**config.mk**
```make
export PLATFORM = asap7
export DESIGN_NAME = jk_bank_driver
export DESIGN_NICKNAME = d
export VERILOG_FILES = /design/src/rtl/jk_bank_driver.sv
export SDC_FILE = /design/constraint.sdc
export NUM_CORES = 1
export LEC_CHECK = 0
export ABC_AREA = 1
export ABC_CLOCK_PERIOD_IN_PS = 330
export BUFFER_PORTS_ARGS = -buffer_cell BUFx2_ASAP7_75t_R
export CAP_MARGIN = 20
export CORE_AREA = 1.5 1.5 7.1 7.3
export CORNER = WC
export DETAILED_ROUTE_END_ITERATION = 8
export DIE_AREA = 0 0 8.6 8.8
export PLACE_DENSITY = 0.75
export SLEW_MARGIN = 0
export SYNTH_ARGS = -nofsm -noshare
export SYNTH_HDL_FRONTEND = slang
export SYNTH_SLANG_ARGS = --single-unit
```
**constraint.sdc**
```tcl
# times in ps, capacitances in fF
create_clock -name clk -period 330 [get_ports clk]
set_input_delay 99 -clock clk [delete_from_list [all_inputs] [get_ports clk]]
set_output_delay 99 -clock clk [all_outputs]
set_load 1 [all_outputs]
```
**src/rtl/jk_bank_driver.sv**
```systemverilog
// jk_bank_driver: drives a bank of WIDTH JK flip-flops toward a target word.
// After driving, it checks the q feedback. On a mismatch it re-drives up to
// MAX_RETRY times, and if the bank still does not match it enters ERROR.
// Optional macro JK_TOGGLE_EN: when it is defined, excitation uses the toggle
// form (j = k = target ^ q). By default it uses the set/reset form.
module jk_bank_driver #(
    parameter int WIDTH     = 4,
    parameter int MAX_RETRY = 3
) (
    input  logic             clk,
    input  logic             clear_n,
    input  logic             in_valid,
    output logic             in_ready,
    input  logic [WIDTH-1:0] target,
    input  logic [WIDTH-1:0] q_fb,
    output logic [WIDTH-1:0] j,
    output logic [WIDTH-1:0] k,
    output logic             busy,
    output logic             done,
    output logic             err,
    input  logic             err_clr
);

    // Retry counter just wide enough to hold MAX_RETRY; it stops there, never wraps
    localparam int CNT_W = (MAX_RETRY < 1) ? 1 : $clog2(MAX_RETRY + 1);
    localparam logic [CNT_W-1:0] MAX_CNT = CNT_W'(MAX_RETRY);

    typedef enum logic [2:0] {
        IDLE  = 3'd0,
        DRIVE = 3'd1,
        CHECK = 3'd2,
        DONE  = 3'd3,
        ERROR = 3'd4
    } state_t;

    state_t             state_reg;
    logic [WIDTH-1:0]   target_reg;
    logic [CNT_W-1:0]   retry_cnt_reg;
    logic               done_reg;
    logic               err_reg;
    logic               busy_reg;
    logic               ready_reg;
    logic               drive_en;

    // Excitation is only live in DRIVE; the async reset of state_reg zeroes it at once
    assign drive_en = (state_reg == DRIVE);

    generate
        for (genvar gi = 0; gi < WIDTH; gi++) begin : g_exc
`ifdef JK_TOGGLE_EN
            assign j[gi] = drive_en & (target_reg[gi] ^ q_fb[gi]);
            assign k[gi] = drive_en & (target_reg[gi] ^ q_fb[gi]);
`else
            assign j[gi] = drive_en &  target_reg[gi] & ~q_fb[gi];
            assign k[gi] = drive_en & ~target_reg[gi] &  q_fb[gi];
`endif
        end
    endgenerate

    assign in_ready = ready_reg;
    assign busy     = busy_reg;
    assign done     = done_reg;
    assign err      = err_reg;

    // Control FSM; status outputs are registered together with the next state
    always_ff @(posedge clk or negedge clear_n) begin
        if (!clear_n) begin
            state_reg     <= IDLE;
            target_reg    <= '0;
            retry_cnt_reg <= '0;
            done_reg      <= 1'b0;
            err_reg       <= 1'b0;
            busy_reg      <= 1'b0;
            ready_reg     <= 1'b1;
        end else begin
            done_reg <= 1'b0;
            case (state_reg)
                IDLE: begin
                    if (in_valid && ready_reg) begin
                        target_reg    <= target;
                        retry_cnt_reg <= '0;
                        state_reg     <= DRIVE;
                        busy_reg      <= 1'b1;
                        ready_reg     <= 1'b0;
                    end
                end
                DRIVE: begin
                    state_reg <= CHECK;
                end
                CHECK: begin
                    if (q_fb == target_reg) begin
                        state_reg <= DONE;
                        done_reg  <= 1'b1;
                    end else if (retry_cnt_reg < MAX_CNT) begin
                        retry_cnt_reg <= retry_cnt_reg + 1'b1;
                        state_reg     <= DRIVE;
                    end else begin
                        state_reg <= ERROR;
                        err_reg   <= 1'b1;
                        busy_reg  <= 1'b0;
                    end
                end
                DONE: begin
                    // Returning through IDLE rules out a back-to-back accept
                    state_reg <= IDLE;
                    busy_reg  <= 1'b0;
                    ready_reg <= 1'b1;
                end
                ERROR: begin
                    if (err_clr) begin
                        state_reg <= IDLE;
                        err_reg   <= 1'b0;
                        ready_reg <= 1'b1;
                    end
                end
                default: begin
                    state_reg <= IDLE;
                    busy_reg  <= 1'b0;
                    err_reg   <= 1'b0;
                    ready_reg <= 1'b1;
                end
            endcase
        end
    end

endmodule

```
Word-level counts from Yosys, hierarchy flattened --
Cells that the tools add are included.
Word-level totals: flip-flop bits (word level) 13, input port bits 12
Operators by class: eq/ne operators 10, order comparisons 1, multiplexer cells 22, add/sub/neg operators 1, reductions and logical operators 12, bitwise gates (word level) 27
Operators by type and width (number):
- AND 1 bit | 16
- two-way mux 3 bit | 4
- one-hot mux 3 bit (4 select lines) | 1
- AND reduction 4 bit | 3
- inverter 1 bit | 11
- two-way mux 1 bit | 10
- != test 2 bit, second input constant | 5
- one-hot mux 1 bit (3 select lines) | 3
- == test 3 x 2 -> 1 bit, second input constant | 2
- two-way mux 2 bit | 3
- == test 4 bit | 1
- one-hot mux 2 bit (2 select lines) | 1
- AND reduction 2 bit | 2
- OR reduction 2 bit | 2
- == test 3 x 1 -> 1 bit, second input constant | 1
- == test 3 bit, second input constant | 1
- zero test 3 bit | 1
- AND reduction 3 bit | 1
- OR reduction 3 bit | 1
- adder 2 x 1 -> 2 bit, second input constant | 1
- < comparator 2 bit, second input constant | 1
- nonzero test 2 bit | 1
- logical AND 1 bit | 1

Longest topological paths before layout --
Gate-level depths: netlist (run 1).
depth after elaboration 4, depth in mapped cells 7, gate-level depth less buffers 7

Least setup slack after synthesis (run 1) --
OpenSTA, ideal clock, no wires.
path kind reg2out, from reg state_reg[1], to out k[0], arrival time 265.4 ps, data required time 231.0 ps, cell stages (with the launch flop) 6, slack -34.4 ps, path buffers 1, cell sequence DFFASRHQNx1 > INVx3 > OR3x1 > BUFx6f > INVx4 > AND3x2
On the way: cells in the longest elaborated chain, start to end 3
RTL lines:
- start, declared | RTL line 36 | state_t state_reg;
- start signal, assigned | RTL line 68 | state_reg <= IDLE;
- start signal, assigned | RTL line 82 | state_reg <= DRIVE;
- start signal, assigned | RTL line 88 | state_reg <= CHECK;
- == test 3 x 1 -> 1 bit | RTL line 46 | assign drive_en = (state_reg == DRIVE);
- AND 1 bit (2 in series) | RTL line 55 | assign k[gi] = drive_en & ~target_reg[gi] & q_fb[gi];
- end, declared | RTL line 17 | output logic [WIDTH-1:0] k,
Every way passes these cells.

Final worst setup path (run 1) --
from reg state_reg[1], to out j[3]
On the way: cells in the longest elaborated chain, start to end 3
RTL lines:
- == test 3 x 1 -> 1 bit | RTL line 46
- AND 1 bit (2 in series) | RTL line 54 | assign j[gi] = drive_en & target_reg[gi] & ~q_fb[gi];
- end, declared | RTL line 16 | output logic [WIDTH-1:0] j,
Every way passes these cells.

==> results of run 1 <==
## timing repair
action | CTS | global route
gates cloned | 0 | 0
setup endpoints to repair | 20 | 20
resized for setup | 10 | 2
pin swaps | 6 | 3
setup buffers | 1 | 1
## metal layers
metal  vias up  GRT usage
M7           -          0
M6           0          0
M5           0     0.0187
M4          20     0.0196
M3          45      0.102
M2         559     0.0815
M1         438          -
## power groups by stage
| stage | clock network [W] | registers, W | logic, W |
|---|---|---|---|
| CTS | 0.0000220 | 0.0000612 | 0.000187 |
| finish | 0.0000218 | 0.0000609 | 0.000188 |
| global placement | 0 | 0.0000618 | 0.000181 |
| floorplan | 0 | 0.0000661 | 0.000132 |
| detailed placement | 0 | 0.0000622 | 0.000183 |
| global route | 0.0000228 | 0.0000619 | 0.000197 |
## stage by stage
| step | area [um^2] | hold slack (ps) | utilization | setup WS [ps] |
|---|---|---|---|---|
| 6_report | 20.4 | 36.4 | 0.645 | -106 |
| 5_1_grt | 20.4 | 37.7 | 0.645 | -116 |
| 4_1_cts | 20.2 | 37.8 | 0.640 | -110 |
| 2_1_floorplan | 15.0 | 56.2 | - | -34.2 |
| 3_3_place_gp | 19.7 | 93.7 | 0.626 | -29.0 |
| 3_5_place_dp | 19.7 | 97.9 | 0.626 | -33.8 |
## synth_stat cells (all sizes together)
master,n
XNOR2,4
OR4,1
OAI21,5
TIEHI,1
NOR2,5
OR3,3
AND2,3
AOI21,2
XOR2,4
BUF,2
NAND2,17
OA21,5
NOR3,4
OR2,1
AO21,3
AND4,1
AND3,8
NAND3,3
INV,16
DFFASRHQN,13
## cells by family (layout without fill, tap and decap cells)
family / Yosys count / after routing / share of synthesized area
AO/OA/AOI/OAI: 15 / 15 / 0.109
flip-flops: 13 / 13 / 0.339
XOR/XNOR: 8 / 8 / 0.0884
AND/OR/NAND/NOR: 46 / 46 / 0.383
other: 1 / 13 / 0.00301
buffers and inverters: 18 / 72 / 0.0773
## final cells by class
class,instances,share of cell area
Multi-Input combinational cell,69,0.418
Timing Repair Buffer,52,0.194
Inverter,16,0.0430
Tie cell,13,0.0279
Tap cell,42,0.0602
Clock buffer,4,0.0143
Sequential cell,13,0.242
## cells in the final DEF, fill, tap and decap left out
master / instances
BUFx2: 45
AND3x4: 1
AND2x2: 1
NAND3x1: 2
OAI21x1: 5
OR2x6: 1
TIEHIx1: 13
OR3x1: 3
AND3x1: 2
OA21x2: 5
NAND2x2: 6
INVx1: 9
AND4x2: 1
DFFASRHQNx1: 13
XOR2x2: 4
AND2x4: 2
AND3x2: 5
XNOR2x2: 4
NAND3x2: 1
AO21x1: 3
INVx3: 1
INVx2: 4
OR4x2: 1
INVx4: 2
BUFx3: 11
NOR2x2: 3
NOR2x1: 2
AOI21x1: 2
NAND2x1: 11
NOR3x1: 4
## worst max path at each step
stage | to | depth (start not counted) | slack [ps]
3_3_place_gp | j[2] | 5 | -29
5_1_grt | j[2] | 5 | -116
4_1_cts | j[2] | 5 | -110
2_1_floorplan | k[0] | 5 | -34
3_5_place_dp | j[2] | 5 | -34
6_report | j[3] | 5 | -106
==> results.md, run 1 <==
- Worst Setup SP: state_reg[1]$_DFFE_PN0P_
- # setup viols final: 19
- First-pass GRT wire length: 456 um
- N_diodes: 0
- CP startpoint kind: flip-flop
- Skew-Pair Late Insertion Delay: 62 ps
- Iter 0 DRT Violations: 17
- Pint: 0.000157 W
- DR pass1 iterations: 2
- Register share of total power: 0.225
- Clock power frac: 0.080
- Uppermost layer routed: M5
- Sequential cell area: 4.93 um^2
- Buffers and inverters on the worst path: 3
- Clock transition at path regs: 39 ps
- Cell Count, Final, Fillers Out: 209
- Cell repeated most along the worst path: BUFx3
- GRT overflow: 0
- Sw Pwr: 0.000114 W
- Layout Skew: 5.16 ps
- Worst R2R End: retry_cnt_reg[0]$_DFFE_PN0P_
- Clock Tree Buf Depth: 2
- DP Cell Count: 204
- Vias: 1062
- Layout filler cell count: 188
- Slew Viols, Final: 0
- Status: finished with violations
- Worst flop-to-flop path startpoint: state_reg[1]$_DFFE_PN0P_
- Register area share after synthesis: 0.339
- I/O pins: 24
- All-layer global routing usage: 0.0458
- DIE AREA: 75.7 um^2
- Worst reg-to-reg setup slack: -41 ps
- CTS tree: built
- Worst Setup Path Type: flip-flop to primary output
- Max-cap viol count: 0
- Post-synth top area cell: DFFASRHQNx1
- Fmax: 2290 MHz
- Share of cells above drive strength 1: 0.587
- Worst Max-Slew Pin Slew: 92.9 ps
- Core ar.: 31.5 um^2
- M2 wire length: 91 um
- CP Max Fanout: 4
- Crit path capture type: primary output
- Leak: 224 nW
- Die H: 8.80 um
- Buffers on Ports: 23
- Crit path required time: 231 ps
- Maximum vdd drop: 0.00775 V
- Drt total wl: 274 um
- Crit path arrival time: 337 ps
- Minimum clock period: 436 ps
- Netlist cell types: 29
- Root Buffer: BUFx2
- Placement Rows: 21
- Worst path slowest cell: DFFASRHQNx1
- Period utilization: 1.32
- Initial Utilization: 0.460
- Synth Cell Area: 14.5 um^2
- Post-synth top area share: 0.339
- Post-route DRC: 0
- Mean number of vias per cell: 5.08
- Largest register FFs: 4
- # H-tree levels: 1
- Worst Hold Class: input port to asynchronous set/reset pin
- Worst setup margin: -106 ps
- Top post-synthesis cells by area: DFFASRHQNx1 34%, NAND2x1 6.6%, NAND2x2 6.0%
- Normalized max-slew margin: 0.710
- Post-CTS Hold Buffers: 0
- Setup TNS Final: -1076 ps
- M4 Wirelength: 21 um
- Mean post-synth cell area: 0.144 um^2
- Combinational Power Share: 0.695
- TritonCTS buffer count: 3
- Final RePlAce weighted congestion: 0.478
- Vias in the first global route: 1072
- Power Dens Cells: 13300 nW/um^2
- Synthesis-stage register bit count: 13
- Routed wl M3: 146 um
- Hold Vio Cnt, Final: 0
- R2r worst-path depth: 9
- Failing checks: negative setup slack
- Ys Warns: 1
- Worst-path cell chain: INVx3, OR3x1, BUFx3, NOR3x1, BUFx3
- Die width: 8.60 um
- Wirelength per Cell: 1.31 um
- Largest net degree at the start of global routing: 14
- DPL Wire Length: 237 um
- Multi-input gate area: 8.51 um^2
- Post-synthesis cell count: 101
- Antenna Nets Post-Route: 0
- Unrepaired setup endpoints after global routing: yes
- Clock Sinks: 13
- Nets@finish: 180
- PnR Total Power: 0.000271 W
- Area delta synth->final: 40.2%
- Sw Share: 0.420
- Crit-path max cell delay: 103 ps
- CP delay by family, top: flip-flops
No activity file was read; power rests on OpenSTA's default activity.
==> run 2, diff against run 1 <==
Settings changed: PLACE_DENSITY 0.75 to not set, PLACE_DENSITY_LB_ADDON set to 0.05.
==> run 2 against run 1 <==
The run still ends with negative setup slack unresolved. Design area rose by 1.8%. Worst hold slack improved by 2.8 ps. Maximum frequency rose by 1.1%. Combinational power rose by 6%. Register-to-register slack got worse by 5 ps. Die area did not move. Critical endpoint is now k[2]. Setup slack improved by 4.6 ps. Clock power barely moved. Non-clock buffer count rose by 1. Power rose by 4.2%. Via count fell by 0.94%. Wire length rose by 3.3%.
==> results.md, run 2 (same netlist as run 1, synthesis figures left out) <==
- Crit path capture type: primary output
- Largest net degree at the start of global routing: 14
- Normalized max-slew margin: 0.695
- All-layer global routing usage: 0.0478
- I/O pins: 24
- Fmax: 2320 MHz
- Initial Utilization: 0.460
- Clock power frac: 0.076
- Root Buffer: BUFx2
- Skew-Pair Late Insertion Delay: 62 ps
- Worst R2R End: in_ready$_DFFE_PN1P_
- Power Dens Cells: 13600 nW/um^2
- Period utilization: 1.31
- Clock Sinks: 13
- Mean number of vias per cell: 5.01
- Pint: 0.000165 W
- CP startpoint kind: flip-flop
- Die H: 8.80 um
- Die width: 8.60 um
- Worst Max-Slew Pin Slew: 97.6 ps
- Clock Tree Buf Depth: 2
- Area delta synth->final: 42.7%
- GRT overflow: 0
- Failing checks: negative setup slack
- Iter 0 DRT Violations: 18
- Worst-path cell chain: INVx3, OR3x1, INVx4, AND3x2, BUFx3
- Placement Rows: 21
- Post-route DRC: 0
- Commonest non-fill, non-tap cell in the layout: BUFx2
- Worst flop-to-flop path startpoint: state_reg[2]$_DFFE_PN0P_
- Commonest non-fill, non-tap cells in the layout: 42 x BUFx2, 13 x DFFASRHQNx1, 13 x TIEHIx1, 11 x NAND2x1, 11 x BUFx3
- Minimum clock period: 432 ps
- CTS tree: built
- Register share of total power: 0.214
- Pre-CTS setup slack: -35.3 ps
- Largest register FFs: 4
- Crit path arrival time: 333 ps
- CP Max Fanout: 5
- # H-tree levels: 1
- Worst Setup Path Type: flip-flop to primary output
- PnR Total Power: 0.000283 W
- Wirelength per Cell: 1.35 um
- Leak: 233 nW
- Layout Skew: 5.60 ps
- Worst path slowest cell: DFFASRHQNx1
- Layout filler cell count: 165
- Combinational Power Share: 0.709
- Clock transition at path regs: 39 ps
- Max-cap viol count: 0
- Vias: 1052
- Drt total wl: 283 um
- Share of cells above drive strength 1: 0.583
- Unrepaired setup endpoints after global routing: yes
- Sw Pwr: 0.000117 W
- Buffers on Ports: 23
- Buffers and inverters on the worst path: 3
- R2r worst-path depth: 8
- DR pass1 iterations: 3
- Status: finished with violations
- DP Cell Count: 200
- Worst Hold Class: input port to asynchronous set/reset pin
- Vias in the first global route: 1032
- DPL Wire Length: 231 um
- Hold Vio Cnt, Final: 0
- # setup viols final: 17
- Antenna Nets Post-Route: 0
- Slew Viols, Final: 0
- Cell Count, Final, Fillers Out: 210
- Final RePlAce weighted congestion: 0.501
- N_diodes: 0
- Maximum vdd drop: 0.00854 V
- Worst reg-to-reg setup slack: -46 ps
- CP delay by family, top: flip-flops
- TritonCTS buffer count: 3
- Worst setup margin: -102 ps
- DIE AREA: 75.7 um^2
- Crit-path max cell delay: 103 ps
- First-pass GRT wire length: 465 um
- Core ar.: 31.5 um^2
- Sw Share: 0.415
- Crit path required time: 231 ps
- Nets@finish: 181
[run 2: area by class of cell]
| class | count | area [um^2] | share of cell area |
|---|---|---|---|
| timing repair buffer | 53 | 4.32 | 0.208 |
| clock buffer | 4 | 0.292 | 0.0141 |
| multi-input combinational | 69 | 8.51 | 0.411 |
| inverter | 16 | 0.875 | 0.0422 |
| tap | 42 | 1.22 | 0.0591 |
| sequential | 13 | 4.93 | 0.238 |
| tie | 13 | 0.569 | 0.0274 |
[run 2: worst max-delay path by stage]
stage,start,end,cells after the start
2_1_floorplan,state_reg[2]$_DFFE_PN0P_,k[0],5
3_3_place_gp,state_reg[1]$_DFFE_PN0P_,j[2],5
3_5_place_dp,state_reg[1]$_DFFE_PN0P_,j[2],5
4_1_cts,state_reg[1]$_DFFE_PN0P_,k[2],5
5_1_grt,state_reg[1]$_DFFE_PN0P_,k[2],5
6_report,state_reg[1]$_DFFE_PN0P_,k[2],5
[run 2: routing by layer]
layer	track usage	wire, um	vias up
M6	0	0	0
M2	0.0997	109	551
M4	0.0206	23	16
M3	0.0972	138	45
M5	0.0148	12	0
M7	0	0	-
M1	-	-	440
[run 2: power by group through the flow]
stage                     logic, W  clock network, W  registers (W)
final                     0.000200         0.0000215      0.0000606
after CTS                 0.000194         0.0000220      0.0000609
after global placement    0.000179                 0      0.0000613
after global routing      0.000210         0.0000233      0.0000617
after floorplan           0.000132                 0      0.0000661
after detailed placement  0.000180                 0      0.0000619
[run 2: stage by stage]
stage	utilization	hold slack, ps	cell area, um^2	TNS [ps]
after floorplan	-	56.2	15.0	-146
after global placement	0.616	93.6	19.4	-342
after detailed placement	0.616	94.5	19.4	-382
after CTS	0.645	38.7	20.4	-959
after global routing	0.657	38.5	20.7	-1170
final	0.657	39.2	20.7	-979
[run 2: repair_timing]
item / in CTS / in global routing
pin swaps: 6 / 2
setup buffers: 4 / 4
hold buffers: 0 / 0
setup endpoints to repair: 19 / 20
gates resized for setup: 16 / 3
==> run 3, diff against run 2 <==
Settings changed: ABC_CLOCK_PERIOD_IN_PS 330 to 485, CORE_AREA 1.5 1.5 7.1 7.3 to 1.5 1.5 6.8 7, DIE_AREA 0 0 8.6 8.8 to 0 0 8.3 8.5, PLACE_DENSITY set to 0.78, PLACE_DENSITY_LB_ADDON 0.05 to not set.
Clock period 330 ps to 485 ps, I/O delays scaled along.
==> run 3 against run 2 <==
The run still ends with negative setup slack unresolved. Die area fell by 6.8%. Utilization up 4.7 points. Sequential power fell by 27%. Sequential cell count stayed put. Critical path depth did not move. Combinational power shrank 43%. Clock-buffer cell count unchanged. Power is 37% lower. Wire length grew 2.1%. Non-clock buffer count shrank 20. Critical path type unchanged.
==> results.md, run 3 (same netlist as run 1, synthesis figures left out) <==
- Status: finished with violations
- Failing checks: negative setup slack
- Buffers and inverters on the worst path: 3
- Worst flop-to-flop path startpoint: target_reg[0]$_DFFE_PN0P_
- CP Max Fanout: 5
- Iter 0 DRT Violations: 16
- Worst Max-Slew Pin Slew: 93.2 ps
- Worst setup margin: -1.51 ps
- Period utilization: 1.00
- Crit path capture type: primary output
- Leak: 203 nW
- # H-tree levels: 1
- Register share of total power: 0.247
- Skew-Pair Late Insertion Delay: 63 ps
- Initial Utilization: 0.540
- Worst-path cell chain: INVx3, OR3x2, INVx4, AND3x2, BUFx3
- Nets@finish: 161
- Fmax: 2060 MHz
- Final RePlAce weighted congestion: 0.508
- Top Usage Layer GRT: M3
- CTS tree: built
- M2 wire length: 96 um
- Drt total wl: 289 um
- Core ar.: 26.9 um^2
- Commonest non-fill, non-tap cell in the layout: BUFx2
- Sw Pwr: 0.0000763 W
- Crit. path cell count: 5
- First-pass GRT wire length: 458 um
- Minimum clock period: 487 ps
- CP delay by family, top: simple AND/OR/NAND/NOR gates
- Commonest non-fill, non-tap cells in the layout: 26 x BUFx2, 13 x DFFASRHQNx1, 13 x TIEHIx1, 11 x NAND2x1, 10 x INVx1
- Normalized max-slew margin: 0.709
- Area delta synth->final: 30.2%
- Wirelength per Cell: 1.55 um
- Placement Cell Area: 17.8 um^2
- DR pass1 iterations: 2
- Clock Sinks: 13
- GRT overflow: 0
- Layout filler cell count: 133
- Combinational Power Share: 0.638
- Worst Hold Class: input port to asynchronous set/reset pin
- Worst Setup Path Type: flip-flop to primary output
- Crit path arrival time: 341 ps
- R2r worst-path depth: 6
- Clock power frac: 0.115
- Buffers on Ports: 23
- Final Util: 0.704
- Vias: 1026
- Crit-path max cell delay: 105 ps
- Root Buffer: BUFx2
- DIE AREA: 70.6 um^2
- Slew Viols, Final: 0
- DP Cell Count: 175
- DPL Wire Length: 224 um
- TritonCTS buffer count: 3
- Pre-CTS setup slack: 27.7 ps
- Clock Tree Buf Depth: 2
- Die width: 8.30 um
- Mean number of vias per cell: 5.52
- Worst R2R End: retry_cnt_reg[1]$_DFFE_PN0P_
- M3 Use GR: 0.112
- Power Dens Cells: 9450 nW/um^2
- Routed wl M3: 145 um
- M4 Wirelength: 29 um
- Share of cells above drive strength 1: 0.534
- Largest register FFs: 4
- Unrepaired setup endpoints after global routing: yes
- Layout Skew: 4.49 ps
- Worst reg-to-reg setup slack: 118 ps
- Hold Vio Cnt, Final: 0
- Largest net degree at the start of global routing: 14
- Crit path required time: 340 ps
- Placement Rows: 19
- Antenna Nets Post-Route: 0
- Post-CTS Hold Buffers: 0
- N_diodes: 0
- Vias in the first global route: 1014
- Global routing usage on M4: 0.0270
- Max-cap viol count: 0
- Grt M2 use: 0.0970
- Non-Filler Cell Area, Final: 18.9 um^2
- # setup viols final: 4
- I/O pins: 24
- Cell Count, Final, Fillers Out: 186
- Post-route DRC: 0
- Sw Share: 0.427
- CP startpoint kind: flip-flop
- Setup TNS Final: -3.86 ps
- Clock transition at path regs: 41 ps
- Pint: 0.000102 W
- Worst path slowest cell: DFFASRHQNx1
- Maximum vdd drop: 0.00559 V
- Die H: 8.50 um
- All-layer global routing usage: 0.0520
==> run 3: changes by cell type in the layout (fill, tap and decap cells not counted), moves of 2 or more <==
| cell | change |
|---|---|
| BUFx2 | -16 |
| BUFx6f | -3 |
| BUFx3 | -2 |
| INVx2 | +2 |
==> run 3: power by group through the flow <==
| stage | Combinational, W | Clock (W) | Sequential [W] |
|---|---|---|---|
| after detailed placement | 0.000104 | 0 | 0.0000452 |
| after floorplan | 0.0000900 | 0 | 0.0000450 |
| final | 0.000114 | 0.0000206 | 0.0000441 |
| after CTS | 0.000112 | 0.0000206 | 0.0000441 |
| after global routing | 0.000119 | 0.0000216 | 0.0000449 |
| after global placement | 0.000103 | 0 | 0.0000448 |
==> run 3: per-stage QoR <==
step / total power, W / hold slack [ps]
after global placement: 0.000147 / 94.2
after CTS: 0.000177 / 82.2
after detailed placement: 0.000149 / 98.0
final: 0.000179 / 81.3
after floorplan: 0.000135 / 97.0
after global routing: 0.000185 / 80.0
==> run 3: worst max path at each step <==
| stage | startpoint | endpoint | slack, ps |
|---|---|---|---|
| 5_1_grt | state_reg[2]$_DFFE_PN0P_ | k[2] | -11 |
| 4_1_cts | state_reg[2]$_DFFE_PN0P_ | k[2] | -3 |
| 2_1_floorplan | state_reg[1]$_DFFE_PN0P_ | k[0] | 74 |
| 3_3_place_gp | state_reg[1]$_DFFE_PN0P_ | j[2] | 32 |
| 3_5_place_dp | state_reg[1]$_DFFE_PN0P_ | j[2] | 28 |
| 6_report | state_reg[1]$_DFFE_PN0P_ | k[2] | -2 |
==> run 3: cell type report <==
type | instances | area [um^2] | share of cell area
sequential | 13 | 4.93 | 0.261
inverter | 16 | 0.831 | 0.0439
timing repair buffer | 33 | 2.61 | 0.138
clock buffer | 4 | 0.423 | 0.0224
multi-input combinational | 69 | 8.44 | 0.446
tie | 13 | 0.569 | 0.0301
tap | 38 | 1.11 | 0.0586
==> run 3: per-layer routing <==
metal | vias up | part of all wire
M4 | 17 | 0.10
M7 | - | 0
M1 | 400 | -
M5 | 0 | 0.059
M3 | 62 | 0.50
M2 | 547 | 0.33
M6 | 0 | 0
==> run 3: worst reg2reg max path, stage delays in order, from the launching register on <==
cell	delay [ps]
DFFASRHQNx1	130
XOR2x2	61
NAND2x1	23
NOR2x1	29
AOI21x1	43
NAND2x1	32
NAND2x2	23
==> run 3: what timing repair did <==
| action | 4_1_cts | 5_1_grt |
|---|---|---|
| setup endpoints to repair | 7 | 8 |
| pin swaps | 1 | 1 |
| setup buffers | 6 | 1 |
| gates resized for setup | 11 | 1 |
